`config.mk`:
```
export PLATFORM = asap7
export DESIGN_NAME = mem_arbiter
export DESIGN_NICKNAME = d
export VERILOG_FILES = /design/src/rtl/mem_arbiter.sv
export SDC_FILE = /design/constraint.sdc
export NUM_CORES = 1
export LEC_CHECK = 0
export ABC_AREA = 1
export BUFFER_PORTS_ARGS = -buffer_cell BUFx4_ASAP7_75t_R
export CAP_MARGIN = 40
export CORE_MARGIN = 1
export CORE_UTILIZATION = 35
export CORNER = BC
export CTS_BUF_LIST = BUFx8_ASAP7_75t_R
export DETAILED_ROUTE_END_ITERATION = 10
export GPL_ROUTABILITY_DRIVEN = 0
export PLACE_DENSITY = 0.9
export SLEW_MARGIN = 25
export SYNTH_ARGS = -nofsm -noshare
export SYNTH_HDL_FRONTEND = slang
export SYNTH_SLANG_ARGS = --single-unit
```
`constraint.sdc`:
```
# times in ps, capacitances in fF
create_clock -name CLK -period 240 [get_ports CLK]
set_input_delay 60 -clock CLK [delete_from_list [all_inputs] [get_ports CLK]]
set_output_delay 60 -clock CLK [all_outputs]
set_load 3 [all_outputs]
```
`src/rtl/mem_arbiter.sv`:
```
// mem_arbiter
//
// Shares the single RAM port between the instruction-fetch requester and the
// data requester of the pipelined datapath. One side is granted per
// transaction and the other side waits. Data normally wins, but a fetch that
// has watched STARVE_MAX data transactions complete is forced through next.
// A watchdog aborts any granted transaction that sees neither ACCESS nor
// ERROR for TIMEOUT cycles.
//
// Ports
//   CLK       clock, rising edge
//   nRST      asynchronous reset, active-high (1 = reset)
//   iREN      instruction read request
//   iaddr     instruction word address
//   dREN      data read request
//   dWEN      data write request (never asserted together with dREN)
//   daddr     data address
//   dstore    data write value
//   ramstate  RAM status: 0 FREE, 1 BUSY, 2 ACCESS, 3 ERROR
//   ramload   RAM read data
//   ramREN    RAM read enable
//   ramWEN    RAM write enable
//   ramaddr   RAM address
//   ramstore  RAM write data
//   iwait     fetch not complete this cycle
//   dwait     data access not complete this cycle
//   iload     fetch return word (valid while iwait is low)
//   dload     data return word (valid while dwait is low)
//   merr      one-cycle pulse after a transaction ends by ERROR or timeout

module mem_arbiter #(
  parameter int STARVE_MAX = 4,
  parameter int TIMEOUT    = 16
) (
  input  logic        CLK,
  input  logic        nRST,
  input  logic        iREN,
  input  logic [31:0] iaddr,
  input  logic        dREN,
  input  logic        dWEN,
  input  logic [31:0] daddr,
  input  logic [31:0] dstore,
  input  logic [1:0]  ramstate,
  input  logic [31:0] ramload,
  output logic        ramREN,
  output logic        ramWEN,
  output logic [31:0] ramaddr,
  output logic [31:0] ramstore,
  output logic        iwait,
  output logic        dwait,
  output logic [31:0] iload,
  output logic [31:0] dload,
  output logic        merr
);

  localparam int SW = $clog2(STARVE_MAX + 1);
  localparam int WW = $clog2(TIMEOUT + 1);

  localparam logic [SW-1:0] STARVE_LIM = SW'(STARVE_MAX);
  localparam logic [WW-1:0] WD_LIM     = WW'(TIMEOUT - 1);

  localparam logic [1:0] RS_ACCESS = 2'd2;
  localparam logic [1:0] RS_ERROR  = 2'd3;

  typedef enum logic [1:0] {
    IDLE,
    DATA,
    INSTR
  } state_t;

  state_t        state, next_state;
  logic [SW-1:0] starve_cnt, starve_next;
  logic [WW-1:0] wd_cnt, wd_next;
  logic          merr_next;
  logic          dreq;
  logic          access;
  logic          error;

  assign dreq   = dREN | dWEN;
  assign access = (ramstate == RS_ACCESS);
  assign error  = (ramstate == RS_ERROR);

  // Wait flags drop only in the cycle the granted side sees ACCESS, so a
  // requester that was aborted keeps waiting and simply re-arbitrates.
  assign iwait = iREN & ~((state == INSTR) & access);
  assign dwait = dreq & ~((state == DATA) & access);

  // State, counters and the error pulse. Reset is asynchronous so the RAM
  // enables (decoded from state) drop the moment reset is asserted.
  always_ff @(posedge CLK or posedge nRST) begin
    if (nRST) begin
      state      <= IDLE;
      starve_cnt <= '0;
      wd_cnt     <= '0;
      merr       <= 1'b0;
    end else begin
      state      <= next_state;
      starve_cnt <= starve_next;
      wd_cnt     <= wd_next;
      merr       <= merr_next;
    end
  end

  // Arbitration, RAM port drive and transaction completion. Every grant
  // returns to IDLE when it ends, so back-to-back transactions always see
  // one IDLE cycle in which the other side can win.
  always_comb begin
    next_state  = state;
    starve_next = starve_cnt;
    wd_next     = wd_cnt;
    merr_next   = 1'b0;
    ramREN      = 1'b0;
    ramWEN      = 1'b0;
    ramaddr     = '0;
    ramstore    = '0;
    iload       = '0;
    dload       = '0;

    case (state)
      IDLE: begin
        // No fetch waiting means nobody is being starved.
        if (!iREN) begin
          starve_next = '0;
        end
        if (dreq && !(iREN && (starve_cnt == STARVE_LIM))) begin
          next_state = DATA;
          wd_next    = '0;
        end else if (iREN) begin
          next_state = INSTR;
          wd_next    = '0;
        end
      end

      DATA: begin
        ramREN   = dREN;
        ramWEN   = dWEN;
        ramaddr  = daddr;
        ramstore = dstore;
        // A withdrawn request is a quiet abort: the enables already follow
        // the request lines, so just go home without flagging an error.
        if (!dreq) begin
          next_state = IDLE;
        end else if (access) begin
          dload      = ramload;
          next_state = IDLE;
          if (iREN && (starve_cnt != STARVE_LIM)) begin
            starve_next = starve_cnt + 1'b1;
          end
        end else if (error || (wd_cnt == WD_LIM)) begin
          merr_next  = 1'b1;
          next_state = IDLE;
        end else begin
          // The abort branch above stops the count at WD_LIM.
          wd_next = wd_cnt + 1'b1;
        end
      end

      INSTR: begin
        ramREN  = iREN;
        ramaddr = iaddr;
        if (!iREN) begin
          next_state = IDLE;
        end else if (access) begin
          iload       = ramload;
          next_state  = IDLE;
          starve_next = '0;
        end else if (error || (wd_cnt == WD_LIM)) begin
          merr_next  = 1'b1;
          next_state = IDLE;
        end else begin
          wd_next = wd_cnt + 1'b1;
        end
      end

      default: begin
        next_state = IDLE;
      end
    endcase
  end

endmodule

```
---- Yosys cells after proc, flatten, opt, wreduce, memory -nomap -nowiden ----
Cells that the tools add are included.
operators by class
  $add $sub $neg .......................... 2
  equal/unequal tests ..................... 14
  muxes and demuxes ....................... 35
  bitwise logic cells ..................... 7
  reduce and logical (&&, ||, !) cells .... 9
operator list
  operator                                              number
  2-to-1 mux 32 bit                                     6
  one-hot mux 32 bit (2 select lines)                   1
  2-to-1 mux 5 bit                                      6
  2-to-1 mux 3 bit                                      6
  one-hot mux 5 bit (3 select lines)                    1
  2-to-1 mux 2 bit                                      6
  != test 2 bit (second input constant)                 5
  one-hot mux 3 bit (3 select lines)                    1
  AND reduction 7 bit                                   1
  equality test 2 bit (second input constant)           3
  != test 3 bit (second input constant)                 2
  one-hot mux 2 bit (3 select lines)                    1
  adder 5 x 1 -> 5 bit (second input constant)          1
  equality test 5 x 4 -> 1 bit (second input constant)  1
  2-to-1 mux 1 bit                                      5
  AND 1 bit                                             4
  one-hot mux 1 bit (2 select lines)                    2
  AND reduction 4 bit                                   1
  adder 3 x 1 -> 3 bit (second input constant)          1
  equality test 3 bit (second input constant)           1
  logical AND 1 bit                                     3
  nonzero test 3 bit                                    1
  equality test 2 x 1 -> 1 bit (second input constant)  1
  logical NOT 2 bit                                     1
  other kinds (5)                                       6
storage, ports and cells
  flip-flop bits (word level) ............. 11
  input port bits ......................... 135
  output and inout bits ................... 133

---- Longest topological paths before layout ----
Gate-level depths: netlist of the first run.
  word-level depth ........................ 6
  gate-level depth with buffers ........... 8
  gate-level depth less buffers ........... 7

---- Worst setup path before layout of the first run ----
Ideal clock, no wire load.
  path kind ............................... input-to-output
  from .................................... input iREN
  to ...................................... output iload[0]
  data arrival time ....................... 166.9 ps
  data required time ...................... 180.0 ps
  path slack .............................. 13.1 ps
  stages .................................. 5
  cell sequence ........................... BUFx2 -> INVx1 -> NOR2x1 -> BUFx2 -> AND3x1
between the ends
  longest elaborated chain between the ends .. 2
RTL lines
  item               line  text
  from (decl)        37    input logic iREN,
  2-to-1 mux 32 bit  161   if (!iREN) begin
  2-to-1 mux 32 bit  119   case (state)
  to (decl)          51    output logic [31:0] iload,
Every way passes these cells.

---- Worst setup path in the final report of the first run ----
  from .................................... register state[1]
  to ...................................... output iload[5]
between the ends
  longest elaborated chain between the ends .. 2
RTL lines
  item                    line  text
  from (decl)             71    state_t state, next_state;
  from (signal assigned)  97    state <= next_state;
  equality test 2 bit     119
  2-to-1 mux 32 bit       119
Every way passes these cells.

==> results of run 1 <==
[layout by cell type (no fill, tap or decap)]
cell / Yosys / layout
AO21x2: 1 / 1
TIEHIx1: 1 / 11
DFFASRHQNx1: 11 / 11
INVx5: 2 / 2
NAND3x1: 8 / 8
OA21x2: 2 / 2
NAND2x1: 18 / 17
INVx2: 1 / 1
OAI21x1: 10 / 10
BUFx12f: 0 / 3
AND4x1: 1 / 1
AO32x1: 1 / 1
BUFx4f: 1 / 71
NOR3x1: 2 / 2
NAND2x2: 2 / 3
BUFx6f: 2 / 18
BUFx3: 1 / 25
AO21x1: 7 / 7
AND3x1: 101 / 101
AOI21x1: 6 / 6
NOR2x2: 5 / 14
AO22x2: 0 / 2
OR2x2: 2 / 2
BUFx8: 0 / 3
AND2x2: 4 / 4
BUFx4: 0 / 198
AO22x1: 32 / 30
NOR2x1: 9 / 7
INVx1: 15 / 16
[worst register-to-register path, delay by kind of cell, from the launching register on]
family | cells | stage delay, ps
AND/OR/NAND/NOR | 5 | 71
AO/OA/AOI/OAI | 1 | 25
buffers and inverters | 4 | 64
flip-flops | 1 | 43
[registers in the layout, summed over array words and instances (netlist names)]
register / count
starve_cnt: 3
wd_cnt: 5
state: 2
merr: 1
[layout make-up]
| class | instances | share of cell area, % |
|---|---|---|
| clock buffer | 3 | 0.808 |
| inverter | 18 | 1.41 |
| multi-input combinational | 218 | 35.1 |
| clock inverter | 1 | 0.0674 |
| sequential | 11 | 6.42 |
| timing repair buffer | 315 | 52.5 |
| tie | 11 | 0.741 |
| tap | 66 | 2.96 |
[power groups by stage]
| stage | logic, uW | registers, uW | clock network, uW |
|---|---|---|---|
| floorplan | 610 | 96.8 | 0 |
| global placement | 974 | 106 | 0 |
| detailed placement | 982 | 106 | 0 |
| CTS | 1110 | 97.4 | 84.8 |
| global route | 1230 | 99.9 | 87.5 |
| finish | 1190 | 98.7 | 84.5 |
[layer usage]
layer / part of all wire, % / routed length [um] / up-vias
M7: 0 / 0 / -
M6: 0 / 0 / 0
M5: 9.2 / 148 / 0
M4: 16 / 251 / 174
M3: 47 / 753 / 473
M2: 28 / 451 / 2123
M1: - / - / 1577
[worst max path at each step]
stage | start | end | slack, ps | cells past startpoint
6_report | state[1] | iload[5] | -11 | 8
3_5_place_dp | ramstate[1] | dload[18] | 6 | 6
3_3_place_gp | ramstate[1] | dload[18] | 7 | 6
2_1_floorplan | iREN | iload[0] | 13 | 5
4_1_cts | state[1] | dload[16] | -6 | 7
5_1_grt | state[1] | iload[23] | -16 | 8
[cell families (layout without fill, tap and decap cells)]
kind of cell	count (synthesis)	count (layout)	share of synthesized area (%)
DFF	11	11	14.3
other	1	11	0.150
buffers and inverters	48	337	11.4
AOI/OAI and AO/OA	59	59	24.4
and+or+nand+nor	152	159	49.7
[stage by stage]
stage          std cells  setup slack (ps)  instance area (um^2)  hold WS [ps]  total power, uW
6_report             643             -11.1                  64.9          48.1             1370
5_1_grt              643             -16.1                  64.9          49.4             1420
4_1_cts              630             -5.71                  63.1          47.9             1300
3_5_place_dp         598              5.61                  57.8          49.6             1090
3_3_place_gp         598              7.50                  57.8          48.4             1080
2_1_floorplan        281              13.1                  29.5          46.9              707
[repair_timing]
action | 4_1_cts | 5_1_grt
gates cloned | 10 | 5
endpoints found under the setup margin | 130 | 130
pin swaps | 13 | 11
resized for setup | 97 | 15
setup buffers | 18 | 8
==> flow_metrics.tcl, run 1 <==
set metrics [dict create \
    max_freq_ghz 3.98 \
    routed_via_density 6.76 \
    p_switching_uw 629 \
    grt_pass1_vias 3913 \
    initial_core_util_pct 36.0 \
    p_comb_share_pct 86.7 \
    clock-skew-final_ps 1.17 \
    p_leak_uw 0.0472 \
    r2r_setup_slack_ps 23 \
    crit_required_ps 180 \
    status "finished, violations left" \
    p_int_uw 745 \
    final_util_pct 80.3 \
    ys_seq_elements 11 \
    clockBufferDepth 2 \
    multi_input_area_um2 22.8 \
    detail_route.wl_per_cell_um 2.50 \
    max_cap_violations 0 \
    violations "setup timing" \
    clk_latency_ps 33 \
    setup_viol 108 \
    tightestPinTransition_ps 72.8 \
    cp_max_fo 6 \
    die_h_um 11.1 \
    drt_first_pass_iters 4 \
    synth_cell_types 26 \
    hpwl_um 1170 \
    layout.area.seq_um2 4.17 \
    start_kind "flop" \
    fp.dieArea_um2 123 \
    drc 0 \
    overflow 0 \
    synth.most_common_cell "AND3x1" \
    yosysTopAreaCellShare_pct 30.4 \
    syn_area_um2 29.1 \
    rows 33 \
    reg2reg_depth 10 \
    use_m3_pct 29.3 \
    antennaDiodeCount 0 \
    use_m2_pct 27.9 \
    hold_path.class "input port to asynchronous set/reset pin" \
    synth_common_cells "AND3x1, AO22x1, BUFx2" \
    critical_path.max_stage_delay_ps 43 \
    cts_buffers 3 \
    async_reset_ff_share_pct 100 \
    place.port_buffers 267 \
    drive_above_1_share_pct 60.5 \
    clockPowerShare_pct 6.1 \
    yosys-top-cells-area "AND3x1, AO22x1, DFFASRHQNx1" \
    setup_ws_ps -11.1 \
    area_growth_syn_to_layout_pct 123 \
    synth_ff_type "DFFASRHQNx1" \
    grt_usage_pct 14.3 \
    postCtsHoldBufs 0 \
    synth_top_area_cell "AND3x1" \
    grt_pass1_wl_um 2220 \
    top_usage_layer "M3" \
    cp_slowest_cell "DFFASRHQNx1" \
    final.min_clock_period_ps 251 \
    root_buffer "BUFx8" \
    end_kind "output pin" \
    path_clk_slew_ps 9 \
    avgSynthCellArea_um2 0.107 \
    synthCells 271 \
    relSlewSlack_pct 77.3 \
    ant_nets 0 \
    nFillCells 356 \
    setup_tns_ps -579 \
    drt_iter0_drc 127 \
    totalWireLength_um 1610 \
    finalHoldViolCount 0 \
    ys_seq_area_share_pct 14.3 \
    rsz0062_at_grt "true" \
    worst-setup-path-type "flop to output pin" \
    sw_frac_of_total_pct 45.8 \
    cpMostUsedCell "BUFx6f" \
    timing.final.crit_share_pct 105 \
    cts_max_level 1 \
    r2r-start "state[1]" \
    grt.m4_usage_pct 5.49 \
    clock-sinks 11 \
    core_um2 80.8 \
    cp.arrival_ps 191 \
    seqPwrFrac_pct 7.2 \
    slew_violations 0 \
    pwr_density_cell_mw_per_mm2 21200 \
    num_vias 4347 \
    synth_warnings 1 \
    io_pins 268 \
    path_delay_family "buffers and inverters" \
    die_w_um 11.1 \
    cts_tree "built" \
    path_buf_inv 5 \
    grt_max_degree 36 \
    r2r_end "starve_cnt[2]" \
    crit_chain "BUFx3, INVx5, NAND2x2, NOR2x2, BUFx6f, BUFx6f, AND3x1, BUFx4f" \
    nets 713 \
    vdd_drop_max_v 0.00692 \
]
No activity file was read; power rests on OpenSTA's default activity.
==> inputs of run 2 (changes only) <==
PLACE_DENSITY = 0.81   (was 0.9)
==> flow_metrics.tcl, run 2 (synthesized netlist as in run 1, its figures left out) <==
set metrics [dict create \
    status "finished, violations left" \
    violations "setup timing" \
    area_growth_syn_to_layout_pct 126 \
    p_total_uw 1490 \
    reg.largest.list "wd_cnt (5), starve_cnt (3), state (2)" \
    num_vias 4357 \
    setup_viol 78 \
    setup_ws_ps -7.25 \
    start_kind "flop" \
    nFillCells 377 \
    clk_latency_ps 32 \
    nets 705 \
    setup_tns_ps -291 \
    antennaDiodeCount 0 \
    tightestPinTransition_ps 69.9 \
    clock-skew-final_ps 1.13 \
    max_freq_ghz 4.04 \
    hpwl_um 1200 \
    slew_violations 0 \
    worst-setup-path-type "flop to output pin" \
    die_w_um 11.1 \
    critical_path.max_stage_delay_ps 43 \
    drc 0 \
    fin_area_um2 65.8 \
    totalWireLength_um 1590 \
    crit_chain "BUFx3, INVx5, NAND2x2, NOR2x2, BUFx6f, AND3x1, BUFx4f" \
    rsz0062_at_grt "true" \
    timing.final.crit_share_pct 103 \
    drt_first_pass_iters 4 \
    die_h_um 11.1 \
    final.min_clock_period_ps 247 \
    grt_usage_pct 14.1 \
    path_delay_family "buffers and inverters" \
    hold_path.class "input port to asynchronous set/reset pin" \
    clockBufferDepth 2 \
    fp.dieArea_um2 123 \
    cp_max_fo 6 \
    mostFrequentLayoutCells "BUFx4, AND3x1, BUFx4f, BUFx6f, AO22x2" \
    path_clk_slew_ps 9 \
    overflow 0 \
    initial_core_util_pct 36.0 \
    max_cap_violations 0 \
    root_buffer "BUFx8" \
    relSlewSlack_pct 78.1 \
    vdd_drop_max_v 0.00696 \
    cp.arrival_ps 187 \
    ant_nets 0 \
    rows 33 \
    pwr_density_cell_mw_per_mm2 22600 \
    clock-sinks 11 \
    r2r-start "state[0]" \
    place.port_buffers 267 \
    r2r_end "starve_cnt[2]" \
    final_common_cell "BUFx4" \
    detail_route.wl_per_cell_um 2.51 \
    p_leak_uw 0.0488 \
    crit_required_ps 180 \
    grt_pass1_vias 3814 \
    routed_via_density 6.86 \
    finalHoldViolCount 0 \
    reg2reg_depth 10 \
    cts_buffers 3 \
    grt_max_degree 34 \
    placed_area_um2 58.2 \
    r2r_setup_slack_ps 17 \
    path_buf_inv 4 \
    core_um2 80.8 \
    drt_iter0_drc 94 \
    final_util_pct 81.4 \
    end_kind "output pin" \
    drive_above_1_share_pct 65.4 \
    regMostFlops "wd_cnt" \
    io_pins 268 \
    largest_reg_flops 5 \
    cp_slowest_cell "DFFASRHQNx1" \
    cts_tree "built" \
    grt_pass1_wl_um 2180 \
    cts_max_level 1 \
]
## run 2: changes by cell type in the layout (fill, tap and decap cells not counted)
cell     delta
BUFx4      -26
NOR2x2      -3
NOR2x1      -1
AO22x2     +30
AO22x1     -30
BUFx6f     +38
BUFx4f      -5
BUFx3       -9
BUFx12f     -2
## run 2: area by class of cell
class | instances | area, um^2 | share of cell area (%)
Clock inverter | 1 | 0.0437 | 0.0664
Inverter | 18 | 0.919 | 1.40
Tap cell | 66 | 1.92 | 2.92
Sequential cell | 11 | 4.17 | 6.33
Multi-Input combinational cell | 214 | 22.7 | 34.5
Timing Repair Buffer | 311 | 35.1 | 53.3
Clock buffer | 3 | 0.525 | 0.797
Tie cell | 11 | 0.481 | 0.731
## run 2: where the power goes
group / internal (uW) / switching [uW]
logic: 698 / 605
registers: 79.1 / 19.2
clock network: 57.4 / 26.4
total: 835 / 651
## run 2: routing by layer
metal | vias to the layer above | global-route usage, % | wire [um]
M1 | 1557 | - | -
M2 | 2158 | 29.7 | 496
M3 | 458 | 26.7 | 714
M4 | 180 | 6.07 | 231
M5 | 2 | 6.65 | 150
M6 | 2 | 0 | 0
M7 | - | 0 | 0
## run 2: worst reg2reg max path, stage by stage, from the launching register on
cell and delay (ps):
DFFASRHQNx1 43, BUFx3 20, BUFx6f 14, NOR2x2 17
BUFx6f 18, BUFx3 14, NOR2x2 17, NOR2x2 15
NOR2x2 17, AO21x2 25, NAND2x2 8
## run 2: per-stage QoR
stage	hold WS, ps	setup WS, ps	instances
6_report	47.8	-7.25	635
5_1_grt	48.6	-11.5	635
4_1_cts	48.0	-2.65	628
3_5_place_dp	50.7	-0.561	602
3_3_place_gp	48.9	2.39	602
2_1_floorplan	46.9	13.1	281
## run 2: worst max-delay path by stage
stage,start,end,slack [ps],cells after the start
2_1_floorplan,iREN,iload[0],13,5
3_3_place_gp,ramstate[1],iload[17],2,6
3_5_place_dp,ramstate[1],iload[13],-0.6,6
4_1_cts,state[0],ramaddr[20],-3,6
5_1_grt,state[0],dload[18],-11,7
6_report,state[0],dload[18],-7,7
## run 2: repair_timing
action / CTS / global route
pin swaps: 8 / 29
gates cloned: 11 / 2
gates resized for setup: 93 / 113
setup buffers: 11 / 5
endpoints found under the hold margin: 0 / 0
setup endpoints to repair: 130 / 130
hold buffers: 0 / 0
==> inputs of run 3 (changes only) <==
REMOVE_ABC_BUFFERS = 1   (was unset)
==> flow_metrics.tcl, run 3 (synthesized netlist as in run 1, its figures left out) <==
set metrics [dict create \
    status "finished, violations left" \
    violations "setup timing" \
    top_usage_layer "M3" \
    overflow 0 \
    max_freq_ghz 4.03 \
    cts_max_level 1 \
    grt_pass1_vias 3953 \
    rsz0062_at_grt "true" \
    regMostFlops "wd_cnt" \
    clockBufferDepth 2 \
    use_m2_pct 22.6 \
    fin_area_um2 63.3 \
    pwr_density_cell_mw_per_mm2 20800 \
    setup_tns_ps -394 \
    die_h_um 11.1 \
    end_kind "output pin" \
    clock-skew-final_ps 0.893 \
    grt_pass1_wl_um 2080 \
    area_growth_syn_to_layout_pct 118 \
    placed_area_um2 58.0 \
    cts_buffers 3 \
    io_pins 268 \
    slew_violations 0 \
    crit_required_ps 180 \
    reg.largest.list "wd_cnt (5), starve_cnt (3), state (2)" \
    hold_path.class "input port to asynchronous set/reset pin" \
    nets 696 \
    postCtsHoldBufs 0 \
    drt_iter0_drc 111 \
    die_w_um 11.1 \
    tightestPinTransition_ps 69.7 \
    drive_above_1_share_pct 59.1 \
    grt.m4_usage_pct 13.1 \
    num_vias 4134 \
    p_leak_uw 0.0454 \
    p_total_uw 1310 \
    core_um2 80.8 \
    totalWireLength_um 1480 \
    setup_viol 118 \
    worst-setup-path-type "flop to output pin" \
    drt_first_pass_iters 4 \
    timing.final.crit_share_pct 103 \
    root_buffer "BUFx8" \
    relSlewSlack_pct 78.2 \
    drc 0 \
    final.min_clock_period_ps 248 \
    detail_route.wl_per_cell_um 2.36 \
    cp_max_fo 9 \
    hpwl_um 1160 \
    initial_core_util_pct 36.0 \
    place.port_buffers 267 \
    ant_nets 0 \
    path_clk_slew_ps 9 \
    hold-worst-slack_ps 47.8 \
    largest_reg_flops 5 \
    start_kind "flop" \
    grt_max_degree 37 \
    rows 33 \
    setup_ws_ps -8.30 \
    mostFrequentLayoutCells "BUFx4, AND3x1, BUFx4f, AO22x1" \
    final_common_cell "BUFx4" \
    fp.dieArea_um2 123 \
    cp.arrival_ps 188 \
    clk_latency_ps 32 \
    routed_via_density 6.60 \
    vdd_drop_max_v 0.00723 \
    cts_tree "built" \
    max_cap_violations 0 \
    clock-sinks 11 \
    finalHoldViolCount 0 \
    grt_usage_pct 13.3 \
    antennaDiodeCount 0 \
    nFillCells 423 \
    use_m3_pct 23.6 \
]
run 3: final cells by class:
| class | instances | area (um^2) | area share [%] |
|---|---|---|---|
| multi-input combinational | 215 | 22.4 | 35.4 |
| clock inverter | 1 | 0.0437 | 0.0691 |
| timing repair buffer | 301 | 32.7 | 51.8 |
| clock buffer | 3 | 0.525 | 0.830 |
| inverter | 18 | 0.948 | 1.50 |
| tap | 66 | 1.92 | 3.04 |
| tie | 11 | 0.481 | 0.761 |
| sequential | 11 | 4.17 | 6.59 |
run 3: what timing repair did:
item / in CTS / in global routing
endpoints found under the setup margin: 131 / 130
gates cloned: 5 / 6
resized for setup: 42 / 70
hold endpoints to repair: 0 / 0
setup buffers: 4 / 8
pin swaps: 3 / 27
run 3: power breakdown:
part | internal [uW] | switching, uW | leakage (uW) | total [uW]
combinational | 567 | 564 | 0.0437 | 1130
clock | 57.4 | 27.3 | 0.000473 | 84.7
sequential | 79.1 | 19.6 | 0.00116 | 98.7
run 3: layer usage:
| layer | part of all wire [%] | vias up | wire length (um) |
|---|---|---|---|
| M7 | 0 | - | 0 |
| M6 | 0 | 0 | 0 |
| M5 | 9.8 | 0 | 145 |
| M4 | 20 | 151 | 300 |
| M3 | 42 | 440 | 626 |
| M2 | 28 | 2003 | 407 |
| M1 | - | 1540 | - |
run 3: worst paths after layout:
path	start	end	slack [ps]	depth (start not counted)
max in group asynchronous	nRST	state[0]	180	2
worst min register to register	starve_cnt[1]	starve_cnt[1]	51	2
worst max register to register	state[1]	starve_cnt[2]	15	11
worst min-delay path	nRST	wd_cnt[1]	48	2
min in group CLK	starve_cnt[1]	starve_cnt[1]	51	2
worst max-delay path	state[1]	ramaddr[29]	-8	7
run 3: critical path: stages (launching register included):
cell         delay [ps]
DFFASRHQNx1          45
BUFx6f               19
INVx6                 6
BUFx6f               12
BUFx3                13
NOR2x2               12
AO22x1               24
BUFx4                21
run 3: metrics by stage:
step | worst slack (ps) | util (%) | cells
2_1_floorplan | -85.0 | - | 251
3_3_place_gp | 3.94 | 71.7 | 600
3_5_place_dp | 2.86 | 71.7 | 600
4_1_cts | -10.8 | 74.8 | 613
5_1_grt | -11.6 | 78.3 | 626
6_report | -8.30 | 78.3 | 626
